[config.mk]
export PLATFORM = asap7
export DESIGN_NAME = keypad_scan
export DESIGN_NICKNAME = d
export VERILOG_FILES = /design/src/rtl/keypad_pkg.sv /design/src/rtl/scan_tick.sv /design/src/rtl/keypad_scan.sv
export SDC_FILE = /design/constraint.sdc
export NUM_CORES = 1
export LEC_CHECK = 0
export ABC_AREA = 1
export ABC_CLOCK_PERIOD_IN_PS = 610
export BUFFER_PORTS_ARGS = -buffer_cell BUFx2_ASAP7_75t_R
export CORE_AREA = 0.8 0.8 12.7 12.9
export CORNER = TC
export CTS_BUF_LIST = BUFx16f_ASAP7_75t_R
export CTS_CLUSTER_DIAMETER = 15
export DETAILED_ROUTE_END_ITERATION = 16
export DIE_AREA = 0 0 13.5 13.7
export SKIP_CTS_REPAIR_TIMING = 1
export SLEW_MARGIN = 25
export SYNTH_ARGS = -nofsm -noshare
export SYNTH_HDL_FRONTEND = slang
export SYNTH_SLANG_ARGS = --single-unit
[constraint.sdc]
# times in ps, capacitances in fF
create_clock -name clk -period 610 [get_ports clk]
set_clock_uncertainty 15 [all_clocks]
set_input_delay 61 -clock clk [delete_from_list [all_inputs] [get_ports clk]]
set_output_delay 61 -clock clk [all_outputs]
set_load 1 [all_outputs]
[src/rtl/keypad_pkg.sv]
// Shared definitions for the 4x4 keypad scanner and the hex display it feeds.
// Key codes are {row_idx, col_idx}; hexs holds four 4-bit digits, digit 3 in the top nibble.
package keypad_pkg;

  typedef enum logic [1:0] {
    SCAN       = 2'd0,
    PRESS_DB   = 2'd1,
    HELD       = 2'd2,
    RELEASE_DB = 2'd3
  } state_t;

  localparam int ROW_W  = 2;
  localparam int COL_W  = 2;
  localparam int CODE_W = ROW_W + COL_W;
  localparam int CNT_W  = 8;

  localparam int DIGITS  = 4;
  localparam int DIGIT_W = 4;
  localparam int HEXS_W  = DIGITS * DIGIT_W;

  typedef struct packed {
    logic             hit;
    logic [COL_W-1:0] idx;
  } col_hit_t;

  // A key counts only when exactly one column is pulled low; anything else is "no key".
  function automatic col_hit_t find_col(input logic [3:0] c);
    col_hit_t r;
    r.hit = 1'b1;
    case (c)
      4'b1110: r.idx = 2'd0;
      4'b1101: r.idx = 2'd1;
      4'b1011: r.idx = 2'd2;
      4'b0111: r.idx = 2'd3;
      default: begin
        r.hit = 1'b0;
        r.idx = 2'd0;
      end
    endcase
    return r;
  endfunction

  function automatic logic [3:0] row_drive(input logic [ROW_W-1:0] idx);
    return ~(4'b0001 << idx);
  endfunction

endpackage

[src/rtl/scan_tick.sv]
// Free-running divider producing a one-cycle tick every DIV clock cycles.
module scan_tick #(
  parameter int DIV = 100000
) (
  input  logic clk,
  input  logic rst,
  output logic tick
);

  localparam int W = (DIV > 1) ? $clog2(DIV) : 1;
  localparam logic [W-1:0] LAST = W'(DIV - 1);

  logic [W-1:0] cnt;

  always_ff @(posedge clk or negedge rst) begin
    if (!rst) begin
      cnt <= '0;
    end else if (cnt == LAST) begin
      cnt <= '0;
    end else begin
      cnt <= cnt + 1'b1;
    end
  end

  assign tick = (cnt == LAST);

endmodule

[src/rtl/keypad_scan.sv]
// 4x4 matrix keypad scanner: row rotation, press/release debounce, and a
// valid/ack key register that also shifts accepted codes into hexs.
module keypad_scan
  import keypad_pkg::*;
#(
  parameter int SCAN_DIV       = 100000,
  parameter int DEBOUNCE_TICKS = 20
) (
  input  logic              clk,
  input  logic              rst,
  input  logic [3:0]        col,
  output logic [3:0]        row,
  input  logic              key_ack,
  output logic              key_valid,
  output logic [CODE_W-1:0] key_code,
  output logic              key_down,
  output logic              overrun,
  output logic [HEXS_W-1:0] hexs
);

  localparam logic [CNT_W-1:0] LAST = CNT_W'(DEBOUNCE_TICKS - 1);

  state_t             state, state_next;
  logic [3:0]         col_m, col_s;
  logic [ROW_W-1:0]   row_idx, row_idx_next;
  logic [COL_W-1:0]   col_idx, col_idx_next;
  logic [CNT_W-1:0]   db_cnt, db_cnt_next, db_cnt_inc;
  logic               key_down_next;
  logic               accept;
  logic               tick;
  col_hit_t           hit;
  logic [CODE_W-1:0]  code;

  scan_tick #(.DIV(SCAN_DIV)) u_tick (
    .clk  (clk),
    .rst  (rst),
    .tick (tick)
  );

  assign hit        = find_col(col_s);
  assign db_cnt_inc = (db_cnt == LAST) ? LAST : db_cnt + 1'b1;
  assign code       = {row_idx, col_idx};

  always_ff @(posedge clk or negedge rst) begin
    if (!rst) begin
      col_m    <= 4'hF;
      col_s    <= 4'hF;
      state    <= SCAN;
      row_idx  <= '0;
      row      <= 4'b1110;
      col_idx  <= '0;
      db_cnt   <= '0;
      key_down <= 1'b0;
    end else begin
      col_m    <= col;
      col_s    <= col_m;
      state    <= state_next;
      row_idx  <= row_idx_next;
      row      <= row_drive(row_idx_next);
      col_idx  <= col_idx_next;
      db_cnt   <= db_cnt_next;
      key_down <= key_down_next;
    end
  end

  // The row only moves while hunting for a key; once a column answers it stays
  // frozen until the key has been debounced away again.
  always_comb begin
    state_next    = state;
    row_idx_next  = row_idx;
    col_idx_next  = col_idx;
    db_cnt_next   = db_cnt;
    key_down_next = key_down;
    accept        = 1'b0;
    if (tick) begin
      case (state)
        SCAN: begin
          if (hit.hit) begin
            col_idx_next = hit.idx;
            db_cnt_next  = '0;
            state_next   = PRESS_DB;
          end else begin
            row_idx_next = row_idx + 1'b1;
          end
        end
        PRESS_DB: begin
          if (hit.hit && (hit.idx == col_idx)) begin
            db_cnt_next = db_cnt_inc;
            if (db_cnt_inc == LAST) begin
              accept        = 1'b1;
              key_down_next = 1'b1;
              state_next    = HELD;
            end
          end else begin
            state_next   = SCAN;
            row_idx_next = row_idx + 1'b1;
          end
        end
        HELD: begin
          if (col_s == 4'hF) begin
            db_cnt_next = '0;
            state_next  = RELEASE_DB;
          end
        end
        RELEASE_DB: begin
          if (col_s == 4'hF) begin
            db_cnt_next = db_cnt_inc;
            if (db_cnt_inc == LAST) begin
              key_down_next = 1'b0;
              state_next    = SCAN;
              row_idx_next  = row_idx + 1'b1;
            end
          end else begin
            state_next = HELD;
          end
        end
      endcase
    end
  end

  // A new key always wins over an ack in the same cycle, so valid stays up.
  always_ff @(posedge clk or negedge rst) begin
    if (!rst) begin
      key_valid <= 1'b0;
      key_code  <= '0;
      overrun   <= 1'b0;
      hexs      <= '0;
    end else if (accept) begin
      key_valid <= 1'b1;
      key_code  <= code;
      hexs      <= {hexs[HEXS_W-DIGIT_W-1:0], code};
      if (key_valid && !key_ack) begin
        overrun <= 1'b1;
      end
    end else if (key_valid && key_ack) begin
      key_valid <= 1'b0;
    end
  end

endmodule

# After elaboration in Yosys (flattened, before gate mapping)
# Index checks and enable logic that the tools add are counted.
# op_classes
n_eq_ne	20
add_sub_neg	3
shifts	1
bitwise_logic	1
reduce_logical	13
muxes	33
# op_table
cell	n
$mux W8	5
$pmux W8 S4	1
$mux W2	11
$add A17 B1 Y17 const B	1
$eq A17 B17 Y1 const B	1
$mux W17	1
$eq A4 B4 Y1 const B	4
$eq A8 B5 Y1 const B	2
$ne A2 B2 Y1 const B	6
$pmux W2 S3	2
$mux W1	11
$reduce_and A5 Y1	2
$add A8 B1 Y8 const B	1
$pmux W2 S4	1
$ne A3 B3 Y1 const B	2
$reduce_and A6 Y1	1
$eq A2 B2 Y1 const B	2
$eq A4 B3 Y1 const B	1
$not A4 Y4	1
$reduce_bool A2 Y1	2
$reduce_or A4 Y1	1
$shl A1 B2 Y4 const A	1
$logic_and A1 B1 Y1	3
$reduce_and A3 Y1	1
other kinds (7)	7
# totals
wordCells	84
inputBits	7
regBits	66

# Logic depth before layout (Yosys ltp)
# Gate-level depths: netlist (run 1).
# logic_depth
word_depth	9
depth_mapped	12
depth_no_buf	12

# Hierarchy
# From an unflattened synthesis (run 1), not the netlist that was laid out.
# unflattened
hier_cells	395
area_unflattened_um2	55.389
# by_module_without_submodules
module	cells_per_inst	area_per_inst_um2	instances
keypad_scan	276	38.170	1
scan_tick	119	17.219	1

# Least setup slack after synthesis (run 1)
# OpenSTA, ideal clock, no wires.
# synth_path
kind	reg2reg
start	register db_cnt[3]
end	register key_code[0]
slack_ps	277.8
setup_ps	18.8
stages_incl_launch_ff	12
required_time_ps	576.2
path_buffers	1
t_arrival_ps	298.4
synth_period_minus_slack_ps	332.2
cell_sequence	DFFASRHQNx1 -> INVx2 -> NOR2x1 -> NAND2x2 -> OAI21x1 -> NAND2x2 -> NOR2x2 -> INVx3 -> NOR2x2 -> NAND2x2 -> BUFx3 -> AO21x2
# synth_between
elab_chain_len	7
word_cells_on_any_way	8
cone_classes	add/sub (1); eq/ne (2); mux (5)
# synth_rtl
element	line	text
from (decl)	keypad_scan.sv:27	logic [CNT_W-1:0] db_cnt, db_cnt_next, db_cnt_inc;
from (signal assigned)	keypad_scan.sv:61	db_cnt <= db_cnt_next;
$add A8 B1 Y8 / $eq A8 B5 Y1 (equally long branches)	keypad_scan.sv:41	assign db_cnt_inc = (db_cnt == LAST) ? LAST : db_cnt + 1'b1;
$mux W8 (*)	keypad_scan.sv:41	
$eq A8 B5 Y1 (*)	keypad_scan.sv:89	if (db_cnt_inc == LAST) begin
$mux W1 (*)	keypad_scan.sv:89	
$mux W1 (*)	keypad_scan.sv:87	if (hit.hit && (hit.idx == col_idx)) begin
$mux W1 (*)	keypad_scan.sv:76	case (state)
$mux W1 (*)	keypad_scan.sv:75	if (tick) begin
to (signal assigned)	keypad_scan.sv:130	key_code <= code;
to (decl)	keypad_scan.sv:15	output logic [CODE_W-1:0] key_code,
# Every way passes the cells marked *; elsewhere a longest branch is shown, timed or not.
# A chain may end at the register's enable or synchronous reset.

# Final worst setup path (run 1)
# layout_path
start	register db_cnt[5]
end	register hexs[11]
# layout_between
elab_chain_len	7
word_cells_on_any_way	8
cone_classes	add/sub (1); eq/ne (2); mux (5)
# layout_rtl
element	line	text
$add A8 B1 Y8 / $eq A8 B5 Y1 (equally long branches)	keypad_scan.sv:41	
$mux W8 (*)	keypad_scan.sv:41	
$eq A8 B5 Y1 (*)	keypad_scan.sv:89	
$mux W1 (*)	keypad_scan.sv:89	
$mux W1 (*)	keypad_scan.sv:87	
$mux W1 (*)	keypad_scan.sv:76	
$mux W1 (*)	keypad_scan.sv:75	
to (signal assigned)	keypad_scan.sv:131	hexs <= {hexs[HEXS_W-DIGIT_W-1:0], code};
to (decl)	keypad_scan.sv:18	output logic [HEXS_W-1:0] hexs
# Marked as above.

==> results of run 1 <==
## through the flow
step | util, % | instances | power (mW)
2_1_floorplan | - | 458 | 0.08255
3_3_place_gp | 44.04 | 570 | 0.08635
3_5_place_dp | 44.04 | 570 | 0.08650
4_1_cts | 46.51 | 586 | 0.2558
5_1_grt | 46.71 | 590 | 0.2607
6_report | 46.71 | 590 | 0.2532
## cells in the mapped netlist, drive strengths merged
| cell | number | area share, % |
|---|---|---|
| NAND3 | 11 | 3.9 |
| AND2 | 11 | 1.7 |
| AND4 | 4 | 0.73 |
| AOI21 | 14 | 2.9 |
| BUF | 10 | 2.2 |
| OA21 | 5 | 0.92 |
| NAND2 | 54 | 9.5 |
| XOR2 | 18 | 5.2 |
| DFFASRHQN | 62 | 42 |
| NOR3 | 6 | 1.7 |
| INV | 75 | 6.1 |
| TIEHI | 1 | 0.079 |
| AND5 | 1 | 0.21 |
| NOR2 | 60 | 10 |
| AND3 | 12 | 1.9 |
| OR3 | 1 | 0.16 |
| AO21 | 24 | 4.1 |
| OAI21 | 26 | 5.5 |
| XNOR2 | 2 | 0.58 |
## worst max-delay path by stage
stage | cells after the start | from | end | slack (ps)
floorplan | 11 | db_cnt[3] | key_code[0] | 278
global placement | 9 | db_cnt[5] | hexs[14] | 227
detailed placement | 9 | db_cnt[5] | hexs[6] | 224
CTS | 10 | db_cnt[5] | hexs[11] | 223
global route | 11 | db_cnt[3] | key_code[2] | 201
finish | 10 | db_cnt[5] | hexs[11] | 220
## registers in the layout, summed over array words and instances, names as in the netlist
signal      count
key_down        1
u_tick.cnt     17
key_code        3
overrun         1
col_s           4
key_valid       1
hexs           13
col_m           4
row_idx         2
state           2
row             4
db_cnt          8
col_idx         2
## layout by cell type, fill, tap and decap left out, drive strengths merged
cell and n:
XNOR2 2, AND3 12, NOR3 6, OR3 1, INV 82, NAND3 11
BUF 47, AOI21 14, NAND2 54, TIEHI 62, OAI21 26, NOR2 60
XOR2 18, AO21 24, AND2 11, AND5 1, DFFASRHQN 62, OA21 5
AND4 4
## power by group through the flow
| stage | sequential (mW) | clock (mW) | combinational [mW] |
|---|---|---|---|
| finish | 0.0744 | 0.168 | 0.0112 |
| global route | 0.0744 | 0.174 | 0.0121 |
| global placement | 0.0757 | 0 | 0.0106 |
| CTS | 0.0744 | 0.171 | 0.0108 |
| detailed placement | 0.0757 | 0 | 0.0108 |
| floorplan | 0.0757 | 0 | 0.00687 |
## final cells by class
cell class | instances | area, um^2
tie cells | 62 | 2.712
well taps | 88 | 2.566
repair buffers | 38 | 2.843
fillers | 754 | 75.20
multi-input cells | 249 | 27.44
inverters | 75 | 3.383
flip-flops and latches | 62 | 23.50
clock buffers | 9 | 2.887
clock inverters | 7 | 0.5978
## worst reg2reg max path, stage delays in order (launching register included)
cell	delay [ps]
DFFASRHQNx1	86
AND2x2	41
NAND2x2	17
OAI21x1	23
NAND2x2	20
NOR2x2	16
INVx3	13
NOR2x2	17
NAND2x2	69
NOR2x1	36
AO21x2	30
## cells by family (layout without fill, tap and decap cells)
logic type                after synthesis  in the layout  share of synthesized area, %
and+or+nand+nor                       160            160                         30.16
buffers and inverters                  85            129                         8.287
AOI/OAI and AO/OA                      69             69                         13.43
DFF                                    62             62                         42.28
xor gates and xnor gates               20             20                         5.770
other                                   1             62                       0.07868
## metal layers
| layer | GRT usage (%) | wire length (um) |
|---|---|---|
| M7 | 0 | 0 |
| M6 | 0 | 0 |
| M4 | 2.252 | 46 |
| M5 | 2.209 | 24 |
| M2 | 12.58 | 324 |
| M3 | 12.93 | 452 |
==> summary.md, run 1 <==
| Metric | Value |
|---|---|
| Status | completed |
| Crit path largest cell delay | ~86 ps |
| Post-route cell area | ~66 um^2 |
| Crit-path cells | AND2x2 > NAND2x2 > OAI21x1 > NAND2x2 > NOR2x2 > INVx3 > NOR2x2 > NAND2x2 > NOR2x1 > AO21x2 |
| CTS max path bufs | 2 |
| CTS tree | done |
| Detailed placer's ending HPWL | 653.4 um |
| Cell family with the largest share of critical-path delay | simple AND/OR/NAND/NOR gates |
| Worst Tran Pin Value | between 200 and 250 ps |
| Post-route ant nets | 0 |
| # setup viols final | 0 |
| Sinks on Clock Net | 62 |
| Hold slack | 17.24 ps |
| DRT Pass-1 Iters | 3 |
| Width of the chip | 13.50 um |
| Post-DR wirelength/cell | 1.437 um |
| Pwr Density | roughly 3800 nW/um^2 |
| Crit path buffers/inverters | 1 |
| Hold Startpoint | col[1] |
| Drc violations | 0 |
| Sw power | roughly 71 uW |
| Worst EP arrival | slightly above 400 ps |
| CORE AREA | around 140 um^2 |
| Unrepaired setup endpoints after global routing | no |
| Setup WS pre-CTS | about 220 ps |
| Synth Register Bits | 62 |
| Reg-to-Reg Start | db_cnt[5] |
| CTS H-tree depth | 3 |
| GRT Total Usage | about 6.2% |
| Layout area overhead | 18.59% |
| DR vias/cell | between 5 and 6 |
| CP Max Fanout | 33 |
| Avg Synthesized Cell Area | about 0.14 um^2 |
| Synth cell types | 28 |
| CP Capture Type | flip-flop |
| Initial Util | 39.39% |
| Global route overflow | 0 |
| Max Clock Freq | about 2600 MHz |
| P_int | between 150 and 200 uW |
| Clock power share | about two thirds |
| Num CTS Buffers | 9 |
| Tmin final | slightly below 400 ps |
| Placer Congestion | ~0.55 |
| Synth warn | 1 |
| Worst-Skew Late Latency | between 40 and 50 ps |
| Diodes inserted | 0 |
| Final period utilization | between 60 and 70% |
| Sequential Power Share | between 20% and 30% |
| Synth Instances | just under 400 |
| DIE HEIGHT | around 14 um |
| # port buffers | 33 |
| Hold endpoint | col_m[1] |
| Worst r2r path cells | 10 |
| VDD IR max | around 1.4 mV |
| DRT iter0 DRCs | 49 |
| Sw Ratio | between 20% and 30% |
| Synth Cell Area | about 56 um^2 |
| Maxcap violations | 0 |
| CTS root buf | BUFx16f |
| Top-level I/O count | 34 |
| Slew Limit Fails | 0 |
| Pleak | 52.37 nW |
| Critical Path Most Common Cell | NAND2x2 |
| Layout Nets | approximately 500 |
| Crit path required time | approximately 630 ps |
| CP Launch Type | flip-flop |
| DRT Wirelength | between 800 and 900 um |
| Post-route setup slack | between 200 and 250 ps |
| CP max stage cell | DFFASRHQNx1 |
| Vias in the first global route | 3309 |
| Fraction of layout cells with a size suffix above 1 | between 20% and 30% |
| FF-to-FF setup slack | 220 ps |
| Placed Area | slightly above 60 um^2 |
| Worst hold path depth | 2 |
| Die area | between 150 and 200 um^2 |
| Largest net degree at the start of global routing | 43 |
| Reg-to-reg endpoint | hexs[11] |
| First-pass GRT wire length | roughly 1.4 mm |
| Via count | about 3.3k |
| Row cnt | 44 |
| Clock transition at path regs | approximately 11 ps |
| Hold Crit Class | input port to flip-flop |
| Seq/Total Area, Yosys | 42.28% |
| Endpoints failing hold | 0 |
| Critical path class | flip-flop to flip-flop |
| Setup TNS | 0 ps |
| Combinational fraction of design power | around 4.4% |
| Relative slew slack | 31.60% |
Note: power is estimated with default switching activity, not from simulation.
==> run 2: changes to the inputs <==
--- a/config.mk
+++ b/config.mk
@@ -5,15 +5,15 @@
 export SDC_FILE = /design/constraint.sdc
 export NUM_CORES = 1
 export LEC_CHECK = 0
-export ABC_AREA = 1
-export ABC_CLOCK_PERIOD_IN_PS = 610
+export ABC_AREA = 0
+export ABC_CLOCK_PERIOD_IN_PS = 365
 export BUFFER_PORTS_ARGS = -buffer_cell BUFx2_ASAP7_75t_R
-export CORE_AREA = 0.8 0.8 12.7 12.9
+export CORE_AREA = 0.8 0.8 11.8 12
 export CORNER = TC
 export CTS_BUF_LIST = BUFx16f_ASAP7_75t_R
 export CTS_CLUSTER_DIAMETER = 15
 export DETAILED_ROUTE_END_ITERATION = 16
-export DIE_AREA = 0 0 13.5 13.7
+export DIE_AREA = 0 0 12.6 12.8
 export SKIP_CTS_REPAIR_TIMING = 1
 export SLEW_MARGIN = 25
 export SYNTH_ARGS = -nofsm -noshare
==> constraint.sdc (replaced) <==
# times in ps, capacitances in fF
create_clock -name clk -period 365 [get_ports clk]
set_clock_uncertainty 15 [all_clocks]
set_input_delay 36.5 -clock clk [delete_from_list [all_inputs] [get_ports clk]]
set_output_delay 36.5 -clock clk [all_outputs]
set_load 1 [all_outputs]
==> summary.md, run 2 <==
| Metric | Value |
|---|---|
| Slew Limit Fails | 0 (unchanged) |
| Post-synth top area share | 49.58% (+7.3 points) |
| WL M4 | 47 um (+2.2%) |
| GRT Total Usage | 6.321% (+0.17 points) |
| Top cell type by total area after synthesis | DFFASRHQNx1 |
| Top-level I/O count | 34 (unchanged) |
| CP max stage cell | DFFASRHQNx1 |
| Sinks on Clock Net | 62 (unchanged) |
| Placer Congestion | 0.5452 (about the same) |
| Cell family with the largest share of critical-path delay | simple AND/OR/NAND/NOR gates |
| Avg Synthesized Cell Area | 0.1454 um^2 (+3.8%) |
| Fraction of layout cells with a size suffix above 1 | 33.33% (+7.4 points) |
| Area contributors post-synth | DFFASRHQNx1 (50%), INVx1 (5.1%), NAND2x1 (4.8%) |
| Via count | 3219 (-3.7%) |
| Critical path class | flip-flop to flip-flop |
| DRT Wirelength | 784 um (-7.5%) |
| Crit path largest cell delay | 60 ps (-27 ps) |
| Die area | 161.3 um^2 (-13%) |
| DRT iter0 DRCs | 100 (+100%) |
| DRT Pass-1 Iters | 2 (-1) |
| # setup viols final | 1 (+1) |
| Status | complete, but fails checks |
| Placed cells | 512 (-10%) |
| Pleak | 53.17 nW (+1.5%) |
| CP Capture Type | flip-flop |
| Row cnt | 41 (-6.8%) |
| Hold slack | 4.244 ps (-13.00 ps) |
| Post-route ant nets | 0 (unchanged) |
| Tmin final | 367.4 ps (-22.84 ps) |
| Vias in the first global route | 3002 (-9.3%) |
| Num CTS Buffers | 9 (unchanged) |
| Final period utilization | 100.7% (+37 points) |
| Layout Nets | 468 (-7.1%) |
| Max Clock Freq | 2722 MHz (+6.2%) |
| Total power | 405.4 uW (+60%) |
| Hold Crit Class | input port to flip-flop |
| Worst Tran Pin Value | 136.7 ps (-82.19 ps) |
| Diodes inserted | 0 (unchanged) |
| Seq/Total Area, Yosys | 49.58% (+7.3 points) |
| DR vias/cell | 5.885 (+3.9%) |
| # port buffers | 33 (unchanged) |
| Pwr Density | 6604 nW/um^2 (+72%) |
| Detailed placer's ending HPWL | 567.1 um (-13%) |
| First-pass GRT wire length | 1.346 mm (-7.0%) |
| CP Launch Type | flip-flop |
| Initial Util | 39.06% (-0.33 points) |
| WL M2 | 327 um (+0.93%) |
| GR Layer Usage M3 | 11.89% (-1.0 points) |
| Ys async rst share | 100.0% (unchanged) |
| Crit path buffers/inverters | 1 (unchanged) |
| Commonest cells after routing, fill and taps aside | DFFASRHQNx1 (62), TIEHIx1 (62), INVx1 (55), BUFx2 (43), BUFx3 (34) |
| GR peak layer | M2 |
| Endpoints failing hold | 0 (unchanged) |
| Layout area overhead | 29.50% |
| Unrepaired setup endpoints after global routing | yes |
| Failing checks | negative setup slack |
| Width of the chip | 12.60 um (-6.7%) |
| CTS root buf | BUFx16f |
| CP Max Fanout | 4 (-88%) |
| Largest Register | u_tick.cnt |
| Post-route setup slack | -2.383 ps (-222.2 ps) |
| Most common cell in the synthesized netlist | DFFASRHQNx1 |
| Worst EP arrival | 378 ps (-36 ps) |
| Synth Cell Area | 47.40 um^2 (-15%) |
| Synth warn | 1 (unchanged) |
| DIE HEIGHT | 12.80 um (-6.6%) |
| Max FFs per register | 17 (unchanged) |
| Drc violations | 0 (unchanged) |
| Footprint of the multi-input gates | 20.15 um^2 (-27%) |
| GR M4 Demand/Resource | 1.871% (-0.38 points) |
| Synth Instances | 326 (-18%) |
| Synth Register Bits | 62 (unchanged) |
| M2 Use GR | 14.93% (+2.4 points) |
| Register Area | 23.50 um^2 (unchanged) |
| DR WL M3 | 388 um (-14%) |
| Most common library cells after synthesis | DFFASRHQNx1 (62), INVx1 (55), NAND2x1 (26) |
| CORE AREA | 121.3 um^2 (-14%) |
| Post-DR wirelength/cell | 1.433 um (-0.28%) |
| Fill count | 621 (-18%) |
| Crit path required time | 376 ps (-258 ps) |
| Crit-path cells | OR5x1 > BUFx3 > OR5x1 > OR5x1 > OR3x1 > NOR2x1 > XOR2x2 > NOR2x1 |
| CTS max path bufs | 2 (unchanged) |
| Main flop type after synthesis | DFFASRHQNx1 |
| Top Registers | u_tick.cnt (17), hexs (13), db_cnt (8) |
| Clock transition at path regs | 9 ps (about the same) |
| Layout Cells excl Fill | 547 (-7.3%) |
| Critical Path Most Common Cell | OR5x1 |
| Worst-Skew Late Latency | 46 ps (-2 ps) |
| Global route overflow | 0 (unchanged) |
| Relative slew slack | 57.29% (+26 points) |
| Maxcap violations | 0 (unchanged) |
| CTS H-tree depth | 3 (unchanged) |
| Largest net degree at the start of global routing | 39 (-9.3%) |
| Synth cell types | 24 (-14%) |
| VDD IR max | 3.700 mV (+160%) |
| CTS tree | done |
## run 2: cell count changes after synthesis, moves of 13 or more
cell | previous run | this run
NAND2x1 | 44 | 26
INVx1 | 69 | 55
OR3x1 | 1 | 16
OA21x2 | 5 | 21
AO21x2 | 13 | 0
NOR2x1 | 52 | 15
BUFx2 | 4 | 18
## run 2: final timing paths
check | from | endpoint | slack, ps | depth (start not counted)
worst max register to register | u_tick.cnt[0] | u_tick.cnt[16] | -2 | 8
worst max-delay path | u_tick.cnt[0] | u_tick.cnt[16] | -2 | 8
worst min register to register | col_m[2] | col_s[2] | 30 | 1
worst min-delay path | key_ack | key_valid | 4 | 3
min in group asynchronous | rst | hexs[13] | 9 | 2
max in group asynchronous | rst | state[1] | 223 | 3
## run 2: layout make-up
cell class / instances / share of cell area [%]
repair buffers: 81 / 11.38
inverters: 55 / 3.967
multi-input cells: 190 / 32.83
well taps: 82 / 3.895
clock buffers: 9 / 4.703
flip-flops and latches: 62 / 38.29
clock inverters: 6 / 0.5226
tie cells: 62 / 4.418
## run 2: where the power goes
group | internal, mW | switching (mW)
clock network | 0.172 | 0.0870
registers | 0.124 | 0.000631
logic | 0.00771 | 0.0139
total | 0.304 | 0.102
## run 2: layer usage
layer	vias up	part of all wire, %
M2	1807	42
M7	-	0
M1	1274	-
M5	0	2.6
M3	115	49
M6	0	0
M4	23	6.0
## run 2: worst reg2reg max path, delay by kind of cell, from the launching register on
family	cells	stage delay [ps]
AND/OR/NAND/NOR	6	219
buffers and inverters	1	25
flip-flops	1	60
XOR/XNOR	1	29
## run 2: cell families (layout without fill, tap and decap cells)
kind of cell              after synthesis  in the layout  synth area share [%]
xor gates and xnor gates               15             15                 5.075
and+or+nand+nor                       112            112                 22.42
other                                   1             62               0.09228
DFF                                    62             62                 49.58
AOI/OAI and AO/OA                      63             63                 14.98
buffers and inverters                  73            151                 7.844
## run 2: stage by stage
step | worst slack (ps) | TNS (ps) | util [%] | area [um^2]
floorplan | -38.07 | -229.9 | - | 50.24
global placement | -1.309 | -2.450 | 46.50 | 56.42
detailed placement | -4.837 | -11.35 | 46.50 | 56.42
CTS | -7.157 | -27.73 | 49.14 | 59.63
global route | -9.441 | -44.53 | 50.58 | 61.38
finish | -2.383 | -2.383 | 50.58 | 61.38
==> run 3: changes to the inputs <==
--- a/config.mk
+++ b/config.mk
@@ -5,15 +5,15 @@
 export SDC_FILE = /design/constraint.sdc
 export NUM_CORES = 1
 export LEC_CHECK = 0
-export ABC_AREA = 0
+export ABC_AREA = 1
 export ABC_CLOCK_PERIOD_IN_PS = 365
 export BUFFER_PORTS_ARGS = -buffer_cell BUFx2_ASAP7_75t_R
-export CORE_AREA = 0.8 0.8 11.8 12
+export CORE_AREA = 0.8 0.8 12.7 12.9
 export CORNER = TC
 export CTS_BUF_LIST = BUFx16f_ASAP7_75t_R
 export CTS_CLUSTER_DIAMETER = 15
 export DETAILED_ROUTE_END_ITERATION = 16
-export DIE_AREA = 0 0 12.6 12.8
+export DIE_AREA = 0 0 13.5 13.7
 export SKIP_CTS_REPAIR_TIMING = 1
 export SLEW_MARGIN = 25
 export SYNTH_ARGS = -nofsm -noshare
==> summary.md, run 3 (synthesized netlist as in run 1, its figures left out) <==
| Metric | Value |
|---|---|
| Status | completed |
| Reg-to-Reg Start | u_tick.cnt[0] |
| VDD IR max | 2.361 mV (-36%) |
| Diodes inserted | 0 (unchanged) |
| CP Launch Type | flip-flop |
| WL M4 | 40 um (-15%) |
| Fraction of layout cells with a size suffix above 1 | 28.19% (-5.1 points) |
| DIE HEIGHT | 13.70 um (+7.0%) |
| Final period utilization | 96.35% (-4.3 points) |
| Post-route ant nets | 0 (unchanged) |
| CP max stage cell | DFFASRHQNx1 |
| Most common cell after layout, fill and taps aside | INVx1 |
| Worst EP arrival | 365 ps (-13 ps) |
| Sinks on Clock Net | 62 (unchanged) |
| Via count | 3422 (+6.3%) |
| Top-level I/O count | 34 (unchanged) |
| First-pass GRT wire length | 1.469 mm (+9.1%) |
| Placed cells | 582 (+14%) |
| Global route overflow | 0 (unchanged) |
| Hold Crit Class | input port to asynchronous set/reset pin |
| Setup WS pre-CTS | 17.24 ps (+22.07 ps) |
| Crit path required time | 378 ps (+2 ps) |
| Post-route cell area | 67.30 um^2 (+9.6%) |
| Final Util | 47.69% (-2.9 points) |
| Layout area overhead | 21.06% |
| Crit path buffers/inverters | 0 (-1) |
| Worst Tran Pin Value | 165.6 ps (+28.88 ps) |
| Total power | 417.9 uW (+3.1%) |
| Pwr Density | 6209 nW/um^2 (-6.0%) |
| Worst r2r path cells | 9 (+1) |
| Worst-Skew Late Latency | 47 ps (about the same) |
| CP Capture Type | flip-flop |
| Placer Congestion | 0.5243 (-3.8%) |
| Unrepaired setup endpoints after global routing | no |
| CTS H-tree depth | 3 (unchanged) |
| Critical path class | flip-flop to flip-flop |
| Slew Limit Fails | 0 (unchanged) |
| Relative slew slack | 48.27% (-9.0 points) |
| CP Max Fanout | 6 (+2) |
| CP Depth | 9 (+1) |
| GRT Total Usage | 6.251% (-0.070 points) |
| Largest net degree at the start of global routing | 34 (-13%) |
| DR WL M3 | 440 um (+13%) |
| Num CTS Buffers | 9 (unchanged) |
| Row cnt | 44 (+7.3%) |
| DRT iter0 DRCs | 83 (-17%) |
| Max FFs per register | 17 (unchanged) |
| Layout Nets | 520 (+11%) |
| Setup TNS | 0 ps (+2.383 ps) |
| DRT Pass-1 Iters | 4 (+2) |
| Hold slack | 2.047 ps (-2.196 ps) |
| Layout Cells excl Fill | 606 (+11%) |
| Post-route setup slack | 13.34 ps (+15.72 ps) |
| Maxcap violations | 0 (unchanged) |
| Cell family with the largest share of critical-path delay | simple AND/OR/NAND/NOR gates |
| Die area | 185.0 um^2 (+15%) |
| CTS tree | done |
| Max Clock Freq | 2844 MHz (+4.5%) |
| Pleak | 55.40 nW (+4.2%) |
| Clock transition at path regs | 11 ps (about the same) |
| Tmin final | 351.7 ps (-15.72 ps) |
| Commonest cells after routing, fill and taps aside | INVx1 (69), DFFASRHQNx1 (62), TIEHIx1 (62), NOR2x1 (52), NAND2x1 (44) |
| Crit-path cells | NOR2x1 > AND3x1 > NAND2x2 > NOR2x1 > AND2x2 > NAND3x1 > NOR2x1 > OA21x2 > AND2x2 |
| CTS max path bufs | 2 (unchanged) |
| Width of the chip | 13.50 um (+7.1%) |
| DRT Wirelength | 868 um (+11%) |
| # port buffers | 33 (unchanged) |
| Initial Util | 39.39% (+0.33 points) |
| CTS root buf | BUFx16f |
| WL M2 | 359 um (+9.8%) |
| Endpoints failing hold | 0 (unchanged) |
| Crit path largest cell delay | 69 ps (+10 ps) |
| Detailed placer's ending HPWL | 680.5 um (+20%) |
| Drc violations | 0 (unchanged) |
| CORE AREA | 141.1 um^2 (+16%) |
| Vias in the first global route | 3279 (+9.2%) |
| Critical Path Most Common Cell | NOR2x1 |
| Largest Register | u_tick.cnt |
| DR vias/cell | 5.647 (-4.0%) |
| Placed Area | 63.32 um^2 (+12%) |
| Post-DR wirelength/cell | 1.432 um (about the same) |
| Top Registers | u_tick.cnt (17), hexs (13), db_cnt (8) |
| # setup viols final | 0 (-1) |
| Crit path launch | u_tick.cnt[0] |
run 3: final timing paths:
kind | slack, ps | end
hold reg to reg | 31 | col_s[3]
setup reg to reg | 13 | u_tick.cnt[15]
hold / removal | 2 | u_tick.cnt[14]
max in group asynchronous | 234 | key_code[2]
setup / recovery | 13 | u_tick.cnt[15]
min in group clk | 5 | key_valid
run 3: final cells by class:
type / count / area [um^2]
Inverter: 75 / 3.383
Tie cell: 62 / 2.712
Sequential cell: 62 / 23.50
Timing Repair Buffer: 54 / 4.301
Fill cell: 709 / 73.83
Clock buffer: 9 / 2.887
Clock inverter: 7 / 0.5103
Tap cell: 88 / 2.566
Multi-Input combinational cell: 249 / 27.44
run 3: per-layer routing:
layer	part of all wire, %	GRT usage, %
M2	41	13.76
M7	0	0
M3	51	12.47
M5	3.2	2.562
M4	4.6	1.815
M6	0	0
run 3: worst register-to-register path, stage by stage (launching register included):
cell and delay (ps):
DFFASRHQNx1 69, NOR2x1 26, AND3x1 44, NAND2x2 22
NOR2x1 21, AND2x2 30, NAND3x1 30, NOR2x1 28
OA21x2 28, AND2x2 19
run 3: where the power goes:
part / switching (mW) / total [mW] / internal [mW]
Combinational: 0.0141 / 0.0194 / 0.00528
Clock: 0.0987 / 0.274 / 0.175
Sequential: 0.00130 / 0.124 / 0.123
